<file path="src/rtl/port_arbiter.sv">
// Output-port arbiter for a 3-input router: round-robin grant per output.
// Define PORT_ARB_AGING_EN to add age counters that give starving inputs priority.
module port_arbiter #(
    parameter int unsigned AGE_MAX = 7
) (
    input  logic       clk,
    input  logic       rst_n,
    input  logic       enable,
    input  logic [1:0] dout_x,
    input  logic [1:0] dout_y,
    input  logic [1:0] dout_local,
    output logic [1:0] grant_x,
    output logic [1:0] grant_y,
    output logic [1:0] grant_local,
    output logic [2:0] fail,
    output logic       starve
);

    if (AGE_MAX < 1 || AGE_MAX > 7) begin : g_bad_age
        $error("AGE_MAX must be within 1..7");
    end

    // Index 0 = X, 1 = Y, 2 = LOCAL; grant code is index + 1
    logic [1:0] dir    [3];
    logic [1:0] ptr_q  [3];
    logic [1:0] ptr_d  [3];
    logic [1:0] gnt_q  [3];
    logic [1:0] gnt_d  [3];
    logic [2:0] fail_q;
    logic [2:0] fail_d;
    logic [2:0] urg;
    logic [2:0] active;
    logic [2:0] won;
    logic [2:0] req;
    logic [2:0] cand;
    logic [2:0] sum;
    logic [1:0] idx;
    logic       hit;

    assign dir[0] = dout_x;
    assign dir[1] = dout_y;
    assign dir[2] = dout_local;

    assign active = {dout_local != 2'b00,
                     dout_y != 2'b00,
                     dout_x != 2'b00};

    always_comb begin
        won    = '0;
        fail_d = '0;
        req    = '0;
        cand   = '0;
        sum    = '0;
        idx    = '0;
        hit    = 1'b0;
        for (int p = 0; p < 3; p++) begin
            gnt_d[p] = 2'b00;
            ptr_d[p] = ptr_q[p];
            for (int i = 0; i < 3; i++) begin
                req[i] = (dir[i] == 2'(p + 1));
            end
            cand = (|(req & urg)) ? (req & urg) : req;
            hit  = 1'b0;
            for (int k = 0; k < 3; k++) begin
                sum = {1'b0, ptr_q[p]} + 3'(k);
                idx = (sum >= 3'd3) ? 2'(sum - 3'd3) : sum[1:0];
                if (!hit && cand[idx]) begin
                    hit      = 1'b1;
                    gnt_d[p] = idx + 2'd1;
                    ptr_d[p] = (idx == 2'd2) ? 2'd0 : idx + 2'd1;
                    won[idx] = 1'b1;
                end
            end
        end
        for (int i = 0; i < 3; i++) begin
            fail_d[2 - i] = active[i] & ~won[i];
        end
    end

    always_ff @(posedge clk or negedge rst_n) begin
        if (!rst_n) begin
            for (int p = 0; p < 3; p++) begin
                gnt_q[p] <= 2'b00;
                ptr_q[p] <= 2'b00;
            end
            fail_q <= 3'b000;
        end else if (enable) begin
            for (int p = 0; p < 3; p++) begin
                gnt_q[p] <= gnt_d[p];
                ptr_q[p] <= ptr_d[p];
            end
            fail_q <= fail_d;
        end
    end

    assign grant_x     = gnt_q[0];
    assign grant_y     = gnt_q[1];
    assign grant_local = gnt_q[2];
    assign fail        = fail_q;

`ifdef PORT_ARB_AGING_EN
    localparam logic [2:0] AGE_LIM = 3'(AGE_MAX);

    logic [2:0] age_q [3];
    logic [2:0] age_d [3];
    logic       starve_q;
    logic       starve_d;

    assign urg = {age_q[2] == AGE_LIM,
                  age_q[1] == AGE_LIM,
                  age_q[0] == AGE_LIM};

    assign starve_d = |(urg & active);

    // Count consecutive losses, saturating once urgent
    always_comb begin
        for (int i = 0; i < 3; i++) begin
            age_d[i] = 3'd0;
            if (fail_d[2 - i]) begin
                age_d[i] = urg[i] ? age_q[i] : age_q[i] + 3'd1;
            end
        end
    end

    always_ff @(posedge clk or negedge rst_n) begin
        if (!rst_n) begin
            for (int i = 0; i < 3; i++) begin
                age_q[i] <= 3'd0;
            end
            starve_q <= 1'b0;
        end else if (enable) begin
            for (int i = 0; i < 3; i++) begin
                age_q[i] <= age_d[i];
            end
            starve_q <= starve_d;
        end
    end

    assign starve = starve_q;
`else
    assign urg    = 3'b000;
    assign starve = 1'b0;
`endif

endmodule

</file>
<file path="config.mk">
export PLATFORM = ihp-sg13g2
export DESIGN_NAME = port_arbiter
export DESIGN_NICKNAME = d
export VERILOG_FILES = /design/src/rtl/port_arbiter.sv
export SDC_FILE = /design/constraint.sdc
export NUM_CORES = 1
export LEC_CHECK = 0
export BUFFER_PORTS_ARGS = -buffer_cell sg13g2_buf_4
export CORE_ASPECT_RATIO = 1.2
export CORE_MARGIN = 20
export CORE_UTILIZATION = 25
export DETAILED_ROUTE_END_ITERATION = 10
export SLEW_MARGIN = 5
export SYNTH_ARGS = -nofsm -noshare
export SYNTH_HDL_FRONTEND = slang
export SYNTH_SLANG_ARGS = --single-unit
</file>
<file path="constraint.sdc">
create_clock -name clk -period 2.06 [get_ports clk]
set_input_delay 0.206 -clock clk [delete_from_list [all_inputs] [get_ports clk]]
set_output_delay 0.206 -clock clk [all_outputs]
set_load 0.02 [all_outputs]
</file>
==> impl_metrics.py, run 1 <==
metrics = {
    "timing": {
        "fin_max_slew_vios": 0,
        "measured_slew_at_the_worst_slew_check_pin_ns": 0.283,
        "setup_viol_count_final": 0,
        "setup_total_negative_slack_ns": 0,
        "slew-limit-headroom_pct": 88.7,
        "unrepaired_setup_endpoints_after_global_routing": "no",
        "timing.final.crit_share_pct": 52.0,
        "fanout_violations": 0,
        "post_route_skew_ns": 0.00228,
        "min_period_ns": 1.07,
        "fmax_ghz": 0.934,
        "final-hold-violation-count": 0,
    },
    "clocking": {
        "number_of_cts_inserted_buffers": 5,
        "tritoncts_num_sinks": 15,
        "clock_path_buffers": 2,
        "postCtsSetupBuffers": 0,
        "number_of_gates_resized_after_cts": 0,
        "clk_pin_slew_worst_paths_ns": 0.03,
        "cts_hold_fix_bufs": 0,
        "clk_latency_ns": 0.18,
        "cts-root-buf": "buf_4",
        "cts_tree": "done",
        "h-tree-depth": 2,
    },
    "routing": {
        "drt_iter0_markers": 31,
        "drtAntennaViolNets": 0,
        "drt_drc_violations_left": 0,
        "drt-pass1-iter-count": 4,
        "dr_total_vias": 1061,
        "wirelength_mm": 4.08,
        "wl_per_cell_um": 24.4,
        "viasPerCell": 6.35,
    },
    "setup_path": {
        "worstPathArrival_ns": 1.14,
        "worst_setup_path_start_kind": "flip-flop",
        "reg2reg_from": "ptr_q[5]",
        "critPathRequiredTime_ns": 2.13,
        "timing.setup.critical_path_class": "flip-flop to flip-flop",
        "worstSetupStartpoint": "ptr_q[5]",
        "critical_path_capture_point_type": "flip-flop",
        "worst-path-max-fanout": 7,
    },
    "synth": {
        "netlist_area_um2": 1930,
        "dominantRegCellSynth": "dfrbpq_1",
        "ys_seq_area_share_pct": 38.0,
        "ys.warnings.count": 1,
        "yosys_top_cell_area_share_pct": 38.0,
        "postSynthCellCount": 141,
        "ys_top_cells_by_count": "19 x o21ai_1, 15 x dfrbpq_1, 13 x nand3_1, 12 x inv_1, 12 x nor2b_1",
        "yosysMostFrequentCell": "o21ai_1",
        "synth_area_leader_cell": "dfrbpq_1",
        "synthDistinctLibCells": 24,
        "synth.net_count": 150,
        "syn_avg_cell_area_um2": 13.7,
        "postSynthRegisterBits": 15,
        "netlist_top_cells_area": "dfrbpq_1 38%, o21ai_1 8.9%, nand3_1 6.1%",
    },
    "floorplan": {
        "die_h_um": 136,
        "initial_core_util_pct": 26.7,
        "placeableCoreArea_um2": 7230,
        "standard_cell_row_count": 24,
        "die_w_um": 120,
        "die_area_um2": 16400,
        "ios": 19,
        "floorplan.tapcells": 0,
    },
    "place": {
        "numPlacedInstances": 161,
        "place_congestion": 0.471,
        "buffer_ports.inserted": 17,
        "placedInstanceArea_um2": 2180,
        "hpwl_mm": 3.19,
    },
    "global_routing": {
        "groute.usage.overall_pct": 3.54,
        "grt_first_pass_wirelength_mm": 6.26,
        "grt.overflow.total": 0,
        "initial_antenna_violation_count": 0,
        "maximum_number_of_pins_on_one_net_before_global_route_repair": 9,
        "first_global_vias": 1071,
    },
    "power": {
        "leakage_power_nw": 317,
        "total_power_w": 0.000929,
        "power-per-cell-area_nw_per_um2": 411,
        "vdd.ir_drop.worst_v": 0.00354,
    },
    "worst_hold_path": {
        "hp-start": "enable",
        "timing.hold.worst.class": "input pin to flip-flop",
    },
    "cells_and_area": {
        "final-instance-count-excl-fill": 167,
        "finish.utilization_pct": 31.3,
        "nFillCells": 517,
        "finished_layout_cell_area_um2": 2260,
        "flow.area_growth_from_synthesis_pct": 17.0,
        "nets": 177,
        "diodes": 0,
        "drive_above_1_share_pct": 16.2,
    },
    "run": {
        "cap_viol_max_count": 0,
    },
    "run_status": {
        "status": "finished clean",
    },
}
==> metal layers <==
metal   part of all wire, %  up-vias  GRT usage, %  wire [um]
Metal1                    -      563             -          -
Metal2                   51      483          7.98       2070
Metal3                   48       15          6.36       1980
Metal4                 0.93        0             0         38
Metal5                    0        -             0          0
==> worst paths after layout <==
kind,end,slack [ns],cells after the start
min reg2reg,grant_local[1],0.30,2
min,ptr_q[0],0.23,3
max reg2reg,grant_x[0],0.99,4
max in group asynchronous,ptr_q[4],1.53,2
max,grant_x[0],0.99,4
min in group asynchronous,ptr_q[2],0.24,1
==> logic make-up after synthesis <==
family,after synthesis,share of synthesized area [%]
flip-flops,15,38.0
AO/OA/AOI/OAI,48,26.7
other,1,0.376
AND/OR/NAND/NOR,58,26.8
buffers and inverters,17,6.20
multiplexers,2,1.97
==> sequential cells by signal, indices dropped and copies added, names as in the netlist <==
| name | flops |
|---|---|
| grant_local | 2 |
| fail | 3 |
| grant_x | 2 |
| grant_y | 2 |
| ptr_q | 6 |
==> area by class of cell <==
class | instances | area, um^2 | share of cell area [%]
Sequential cell | 15 | 735 | 32.5
Inverter | 12 | 65.3 | 2.89
Tie cell | 1 | 7.26 | 0.321
Multi-Input combinational cell | 108 | 1070 | 47.4
Clock inverter | 1 | 5.44 | 0.241
Timing Repair Buffer | 25 | 305 | 13.5
Clock buffer | 5 | 72.6 | 3.21
==> where the power goes <==
group / internal, W / switching (W)
sequential: 0.000472 / 0.0000430
combinational: 0.000120 / 0.000136
clock: 0.0000902 / 0.0000678
total: 0.000682 / 0.000247
==> worst max-delay path, cell delays in order, from the launching register on <==
cell,delay (ns)
dfrbpq_1,0.24
nor2b_1,0.30
a21oi_1,0.11
a221oi_1,0.19
a21o_1,0.11
==> placed cells by master (no fill, tap or decap), drive strengths merged, types with 6 or more instances in the layout <==
| cell type | synthesis | routed |
|---|---|---|
| a22oi | 9 | 9 |
| inv | 12 | 13 |
| nand2 | 7 | 7 |
| o21ai | 19 | 19 |
| a221oi | 7 | 7 |
| nor2b | 14 | 14 |
| a21oi | 6 | 6 |
| nand2b | 11 | 11 |
| nor2 | 7 | 7 |
| nand3 | 13 | 13 |
| a21o | 7 | 7 |
| dfrbpq | 15 | 15 |
| buf | 5 | 30 |
==> metrics by stage <==
stage,hold slack (ns),worst slack [ns]
3_5_place_dp,0.286,0.941
5_1_grt,0.233,0.921
6_report,0.228,0.989
3_3_place_gp,0.287,0.928
4_1_cts,0.226,1.02
2_1_floorplan,0.303,1.15
Power figures use the tool's default switching activity.
==> run 2, diff against run 1 <==
==> constraint.sdc (replaced) <==
create_clock -name clk -period 1 [get_ports clk]
set_input_delay 0.1 -clock clk [delete_from_list [all_inputs] [get_ports clk]]
set_output_delay 0.1 -clock clk [all_outputs]
set_load 0.02 [all_outputs]
==> run 2 against run 1 <==
Compared with the run above: critical path depth rose by 1; total power rose by 110%; combinational power rose by 120%; non-clock buffer count rose by 3; hold slack got worse by 0.11 ns; utilization rose by 0.60 points; via count rose by 4.1%; largest power group unchanged.
==> impl_metrics.py, run 2 (synthesis gave the netlist of run 1 again) <==
metrics = {
    "floorplan": {
        "placeableCoreArea_um2": 7230,
        "floorplan.tapcells": 0,
        "die_area_um2": 16400,
        "die_w_um": 120,
        "ios": 19,
        "standard_cell_row_count": 24,
        "initial_core_util_pct": 26.7,
        "die_h_um": 136,
    },
    "clocking": {
        "number_of_cts_inserted_buffers": 5,
        "h-tree-depth": 2,
        "cts_tree": "done",
        "postCtsSetupBuffers": 0,
        "cts-root-buf": "buf_4",
        "clk_pin_slew_worst_paths_ns": 0.03,
        "tritoncts_num_sinks": 15,
        "clock_path_buffers": 2,
        "clk_latency_ns": 0.19,
    },
    "cells_and_area": {
        "largest-register": "ptr_q",
        "finish.utilization_pct": 31.9,
        "layout_common_cells": "22 x buf_4, 19 x o21ai_1, 13 x inv_1, 13 x nand3_1, 13 x dfrbpq_1",
        "drive_above_1_share_pct": 20.6,
        "diodes": 0,
        "finished_layout_cell_area_um2": 2300,
        "layout.cells.most_common": "buf_4",
        "nets": 180,
        "largest_reg_flops": 6,
        "flow.area_growth_from_synthesis_pct": 19.2,
    },
    "power": {
        "leakage_power_nw": 316,
        "power_frac_comb_pct": 28.9,
        "total_power_w": 0.00196,
        "p_sw_w": 0.000526,
        "power-per-cell-area_nw_per_um2": 851,
        "power_report.internal_total_w": 0.00143,
        "pwr-share-seq_pct": 53.7,
        "sw_frac_of_total_pct": 26.8,
        "clock_power_share_pct": 17.4,
        "vdd.ir_drop.worst_v": 0.00524,
    },
    "timing": {
        "finalHoldWorstSlack_ns": 0.117,
        "min_period_ns": 0.937,
        "timing.final.crit_share_pct": 93.7,
        "post_route_skew_ns": 0.00463,
        "slew-limit-headroom_pct": 91.1,
        "measured_slew_at_the_worst_slew_check_pin_ns": 0.223,
        "setup_viol_count_final": 0,
        "fin_max_slew_vios": 0,
        "fanout_violations": 0,
        "setup_total_negative_slack_ns": 0,
        "fmax_ghz": 1.07,
        "final-hold-violation-count": 0,
    },
    "setup_path": {
        "critical_path.most_common_cell": "o21ai_1",
        "critPathRequiredTime_ns": 1.06,
        "worstPathArrival_ns": 1.00,
        "crit_chain": "nand2b_1 > o21ai_1 > mux2_2 > a22oi_1 > o21ai_1",
        "critical_path_capture_point_type": "flip-flop",
        "cpPeakStageDelay_ns": 0.23,
        "crit_path_top_delay_cell": "dfrbpq_1",
        "timing.setup.critical_path_class": "flip-flop to flip-flop",
        "worst-path-max-fanout": 7,
        "r2r_slack_ns": 0.06,
        "worst_setup_path_start_kind": "flip-flop",
    },
    "routing": {
        "dr_total_vias": 1105,
        "drt_drc_violations_left": 0,
        "wl_per_cell_um": 24.7,
        "drt-pass1-iter-count": 4,
        "drtAntennaViolNets": 0,
        "drt_iter0_markers": 83,
        "viasPerCell": 6.50,
        "wirelength_mm": 4.20,
    },
    "place": {
        "place_congestion": 0.465,
        "buffer_ports.inserted": 17,
        "hpwl_mm": 3.21,
        "placedInstanceArea_um2": 2210,
    },
    "global_routing": {
        "first_global_vias": 1081,
        "grt_first_pass_wirelength_mm": 6.44,
        "maximum_number_of_pins_on_one_net_before_global_route_repair": 9,
        "grt.overflow.total": 0,
        "initial_antenna_violation_count": 0,
        "groute.usage.overall_pct": 3.70,
    },
    "worst_hold_path": {
        "timing.hold.worst.class": "input pin to flip-flop",
    },
    "run_status": {
        "status": "finished clean",
    },
    "run": {
        "cap_viol_max_count": 0,
    },
}
==> run 2: cell count changes in the layout (fill, tap and decap cells not counted) <==
| cell | previous run | this run |
|---|---|---|
| nor2b_1 | 12 | 8 |
| buf_1 | 8 | 9 |
| buf_2 | 0 | 2 |
| dfrbpq_1 | 15 | 13 |
| dfrbpq_2 | 0 | 2 |
| nor2b_2 | 2 | 6 |
==> run 2: cell type report <==
cell class	count	area, um^2
tie cells	1	7.26
clock buffers	5	72.6
inverters	12	65.3
multi-input cells	108	1090
clock inverters	1	5.44
fillers	501	4920
flip-flops and latches	15	738
repair buffers	28	330
==> run 2: worst max-delay path: cells and delay by family, from the launching register on <==
kind / cells / cell delay [ns]
AO/OA/AOI/OAI: 3 / 0.32
flip-flops: 1 / 0.23
multiplexers: 1 / 0.15
AND/OR/NAND/NOR: 1 / 0.11
==> run 2: metrics by stage <==
stage / setup slack, ns / instances
2_1_floorplan: 0.0923 / 141
3_3_place_gp: 0.0211 / 164
3_5_place_dp: 0.0409 / 164
4_1_cts: 0.0200 / 170
5_1_grt: -0.00910 / 170
6_report: 0.0626 / 170
==> run 2: power groups by stage <==
stage / Sequential, W / Clock, W / Combinational (W)
finish: 0.00105 / 0.000341 / 0.000567
global route: 0.00106 / 0.000365 / 0.000619
CTS: 0.00104 / 0.000346 / 0.000550
detailed placement: 0.00105 / 0 / 0.000545
global placement: 0.00105 / 0 / 0.000546
floorplan: 0.00108 / 0 / 0.000324
==> run 2: final timing paths <==
check / from / end / depth (start not counted)
setup / recovery: ptr_q[0] / fail[2] / 5
hold / removal: enable / ptr_q[0] / 3
setup reg to reg: ptr_q[0] / fail[2] / 5
hold reg to reg: fail[2] / fail[2] / 2
max in group asynchronous: rst_n / ptr_q[3] / 2
min in group asynchronous: rst_n / ptr_q[4] / 1
==> run 2: metal layers <==
metal	routed length (um)	global-route usage [%]
Metal5	0	0
Metal4	166	0
Metal3	1900	5.81
Metal2	2140	9.47
==> run 2: repair_timing <==
| item | CTS | global route |
|---|---|---|
| endpoints found under the hold margin | 0 | 0 |
| endpoints found under the setup margin | 0 | 5 |
| resized for setup | 0 | 6 |
| hold buffers | 0 | 0 |
==> run 3, diff against run 2 <==
--- a/config.mk
+++ b/config.mk
@@ -8,7 +8,7 @@
 export BUFFER_PORTS_ARGS = -buffer_cell sg13g2_buf_4
 export CORE_ASPECT_RATIO = 1.2
 export CORE_MARGIN = 20
-export CORE_UTILIZATION = 25
+export CORE_UTILIZATION = 40
 export DETAILED_ROUTE_END_ITERATION = 10
 export SLEW_MARGIN = 5
 export SYNTH_ARGS = -nofsm -noshare
==> run 3 against run 2 <==
Compared with the run above: die area fell by 27%; final area up 1.9%; non-clock buffer count up 5; critical endpoint unchanged; final cell count grew 2.9%; routed wire length decreased by 1.6%; total power is 1.2% higher; clock power shrank 2%.
==> impl_metrics.py, run 3 (synthesis gave the netlist of run 1 again) <==
metrics = {
    "run_status": {
        "status": "finished clean",
    },
    "place": {
        "numPlacedInstances": 168,
        "placedInstanceArea_um2": 2240,
        "pre_cts_ws_ns": 0.0151,
        "buffer_ports.inserted": 17,
        "hpwl_mm": 3.24,
        "place_congestion": 0.474,
    },
    "timing": {
        "fanout_violations": 0,
        "min_period_ns": 0.950,
        "setup_total_negative_slack_ns": 0,
        "worst_slack_ns": 0.0504,
        "slew-limit-headroom_pct": 91.3,
        "fin_max_slew_vios": 0,
        "measured_slew_at_the_worst_slew_check_pin_ns": 0.217,
        "post_route_skew_ns": 0.00550,
        "fmax_ghz": 1.05,
        "timing.final.crit_share_pct": 95.0,
        "setup_viol_count_final": 0,
        "final-hold-violation-count": 0,
    },
    "floorplan": {
        "placeableCoreArea_um2": 4520,
        "die_w_um": 103,
        "die_h_um": 116,
        "standard_cell_row_count": 19,
        "floorplan.tapcells": 0,
        "initial_core_util_pct": 42.8,
        "die_area_um2": 12000,
        "ios": 19,
    },
    "setup_path": {
        "worst_setup_path_start_kind": "flip-flop",
        "cpPeakStageDelay_ns": 0.21,
        "ff2ff_path_depth": 5,
        "critPathRequiredTime_ns": 1.05,
        "worst-path-max-fanout": 7,
        "crit_chain": "nand2b_1 > o21ai_1 > mux2_2 > a22oi_1 > o21ai_1",
        "timing.setup.critical_path_class": "flip-flop to flip-flop",
        "critical_path.most_common_cell": "o21ai_1",
        "worstPathArrival_ns": 1.00,
        "worstReg2RegEnd": "fail[2]",
        "critical_path_capture_point_type": "flip-flop",
        "r2r_slack_ns": 0.05,
        "reg2reg_from": "ptr_q[0]",
        "critPathCapture": "fail[2]",
        "worstSetupStartpoint": "ptr_q[0]",
        "crit_path_top_delay_cell": "dfrbpq_2",
    },
    "cells_and_area": {
        "final-instance-count-excl-fill": 175,
        "largest_reg_flops": 6,
        "diodes": 0,
        "regArea_um2": 742,
        "nFillCells": 292,
        "flow.area_growth_from_synthesis_pct": 21.5,
        "finished_layout_cell_area_um2": 2350,
        "drive_above_1_share_pct": 21.7,
        "nets": 185,
        "finish.utilization_pct": 52.0,
        "layout_common_cells": "22 x buf_4, 19 x o21ai_1, 14 x buf_1",
        "layout.cells.most_common": "buf_4",
        "largest-register": "ptr_q",
        "area_of_combinational_cells_with_multiple_inputs_um2": 1090,
    },
    "run": {
        "cap_viol_max_count": 0,
    },
    "global_routing": {
        "grt_first_pass_wirelength_mm": 6.57,
        "grtUsagemetal2_pct": 13.1,
        "grt_use_metal3_pct": 7.66,
        "routing_layer_with_the_top_usage_in_global_route": "Metal2",
        "maximum_number_of_pins_on_one_net_before_global_route_repair": 9,
        "grt.overflow.total": 0,
        "initial_antenna_violation_count": 0,
        "groute.usage.overall_pct": 5.02,
        "first_global_vias": 1135,
        "use_metal4_pct": 0,
    },
    "power": {
        "leakage_power_nw": 143,
        "vdd.ir_drop.worst_v": 0.00446,
        "power-per-cell-area_nw_per_um2": 845,
        "clock_power_share_pct": 16.8,
        "p_sw_w": 0.000529,
        "sw_frac_of_total_pct": 26.7,
        "power_frac_comb_pct": 29.6,
        "power_report.internal_total_w": 0.00145,
        "pwr-share-seq_pct": 53.6,
    },
    "routing": {
        "drt_iter0_markers": 65,
        "wirelength_mm": 4.14,
        "viasPerCell": 6.47,
        "drt_drc_violations_left": 0,
        "wl_per_cell_um": 23.6,
        "drtAntennaViolNets": 0,
        "dr_total_vias": 1132,
        "drt-pass1-iter-count": 4,
    },
    "clocking": {
        "cts-root-buf": "buf_4",
        "clk_pin_slew_worst_paths_ns": 0.04,
        "h-tree-depth": 2,
        "clock_path_buffers": 2,
        "tritoncts_num_sinks": 15,
        "number_of_cts_inserted_buffers": 5,
        "cts_hold_fix_bufs": 0,
        "clk_latency_ns": 0.19,
        "cts_tree": "done",
    },
    "worst_hold_path": {
        "timing.hold.worst.class": "input pin to flip-flop",
        "hold_depth": 3,
    },
}
run 3: changes by cell type in the layout (fill, tap and decap cells not counted):
| cell | change |
|---|---|
| buf_1 | +5 |
| dfrbpq_1 | -2 |
| dfrbpq_2 | +2 |
| nor2b_1 | -1 |
| nor2b_2 | +1 |
run 3: layout make-up:
cell class	count	share of cell area, %
timing repair buffer	33	15.6
inverter	12	2.78
multi-input combinational	108	46.4
tie	1	0.309
sequential	15	31.6
clock inverter	1	0.232
clock buffer	5	3.09
run 3: power groups by stage:
stage / clock (W) / sequential, W / combinational, W
6_report: 0.000333 / 0.00106 / 0.000588
5_1_grt: 0.000372 / 0.00108 / 0.000640
4_1_cts: 0.000346 / 0.00104 / 0.000560
3_5_place_dp: 0 / 0.00105 / 0.000558
3_3_place_gp: 0 / 0.00105 / 0.000546
2_1_floorplan: 0 / 0.00108 / 0.000324
run 3: layer usage:
layer	routed length [um]	vias to the layer above
Metal3	1700	35
Metal2	2230	516
Metal5	0	-
Metal4	202	0
Metal1	-	581
run 3: worst min-delay path by stage:
stage                               from        endpoint
after global placement    grant_local[1]  grant_local[1]
after CTS                          rst_n        ptr_q[5]
after detailed placement  grant_local[1]  grant_local[1]
final                             enable        ptr_q[0]
after floorplan                    rst_n         fail[0]
after global routing               rst_n        ptr_q[4]
run 3: worst max-delay path, delay by kind of cell, from the launching register on:
kind	cells	cell delay, ns
flops	1	0.21
mux	1	0.15
simple gates	1	0.09
compound gates	3	0.35
run 3: per-stage QoR:
step / hold WS (ns) / power, W
2_1_floorplan: 0.197 / 0.00140
3_3_place_gp: 0.282 / 0.00160
3_5_place_dp: 0.285 / 0.00161
4_1_cts: 0.127 / 0.00195
5_1_grt: 0.131 / 0.00209
6_report: 0.132 / 0.00198
run 3: timing repair:
item	4_1_cts	5_1_grt
resized for setup	0	9
setup buffers	0	1
endpoints found under the setup margin	0	6
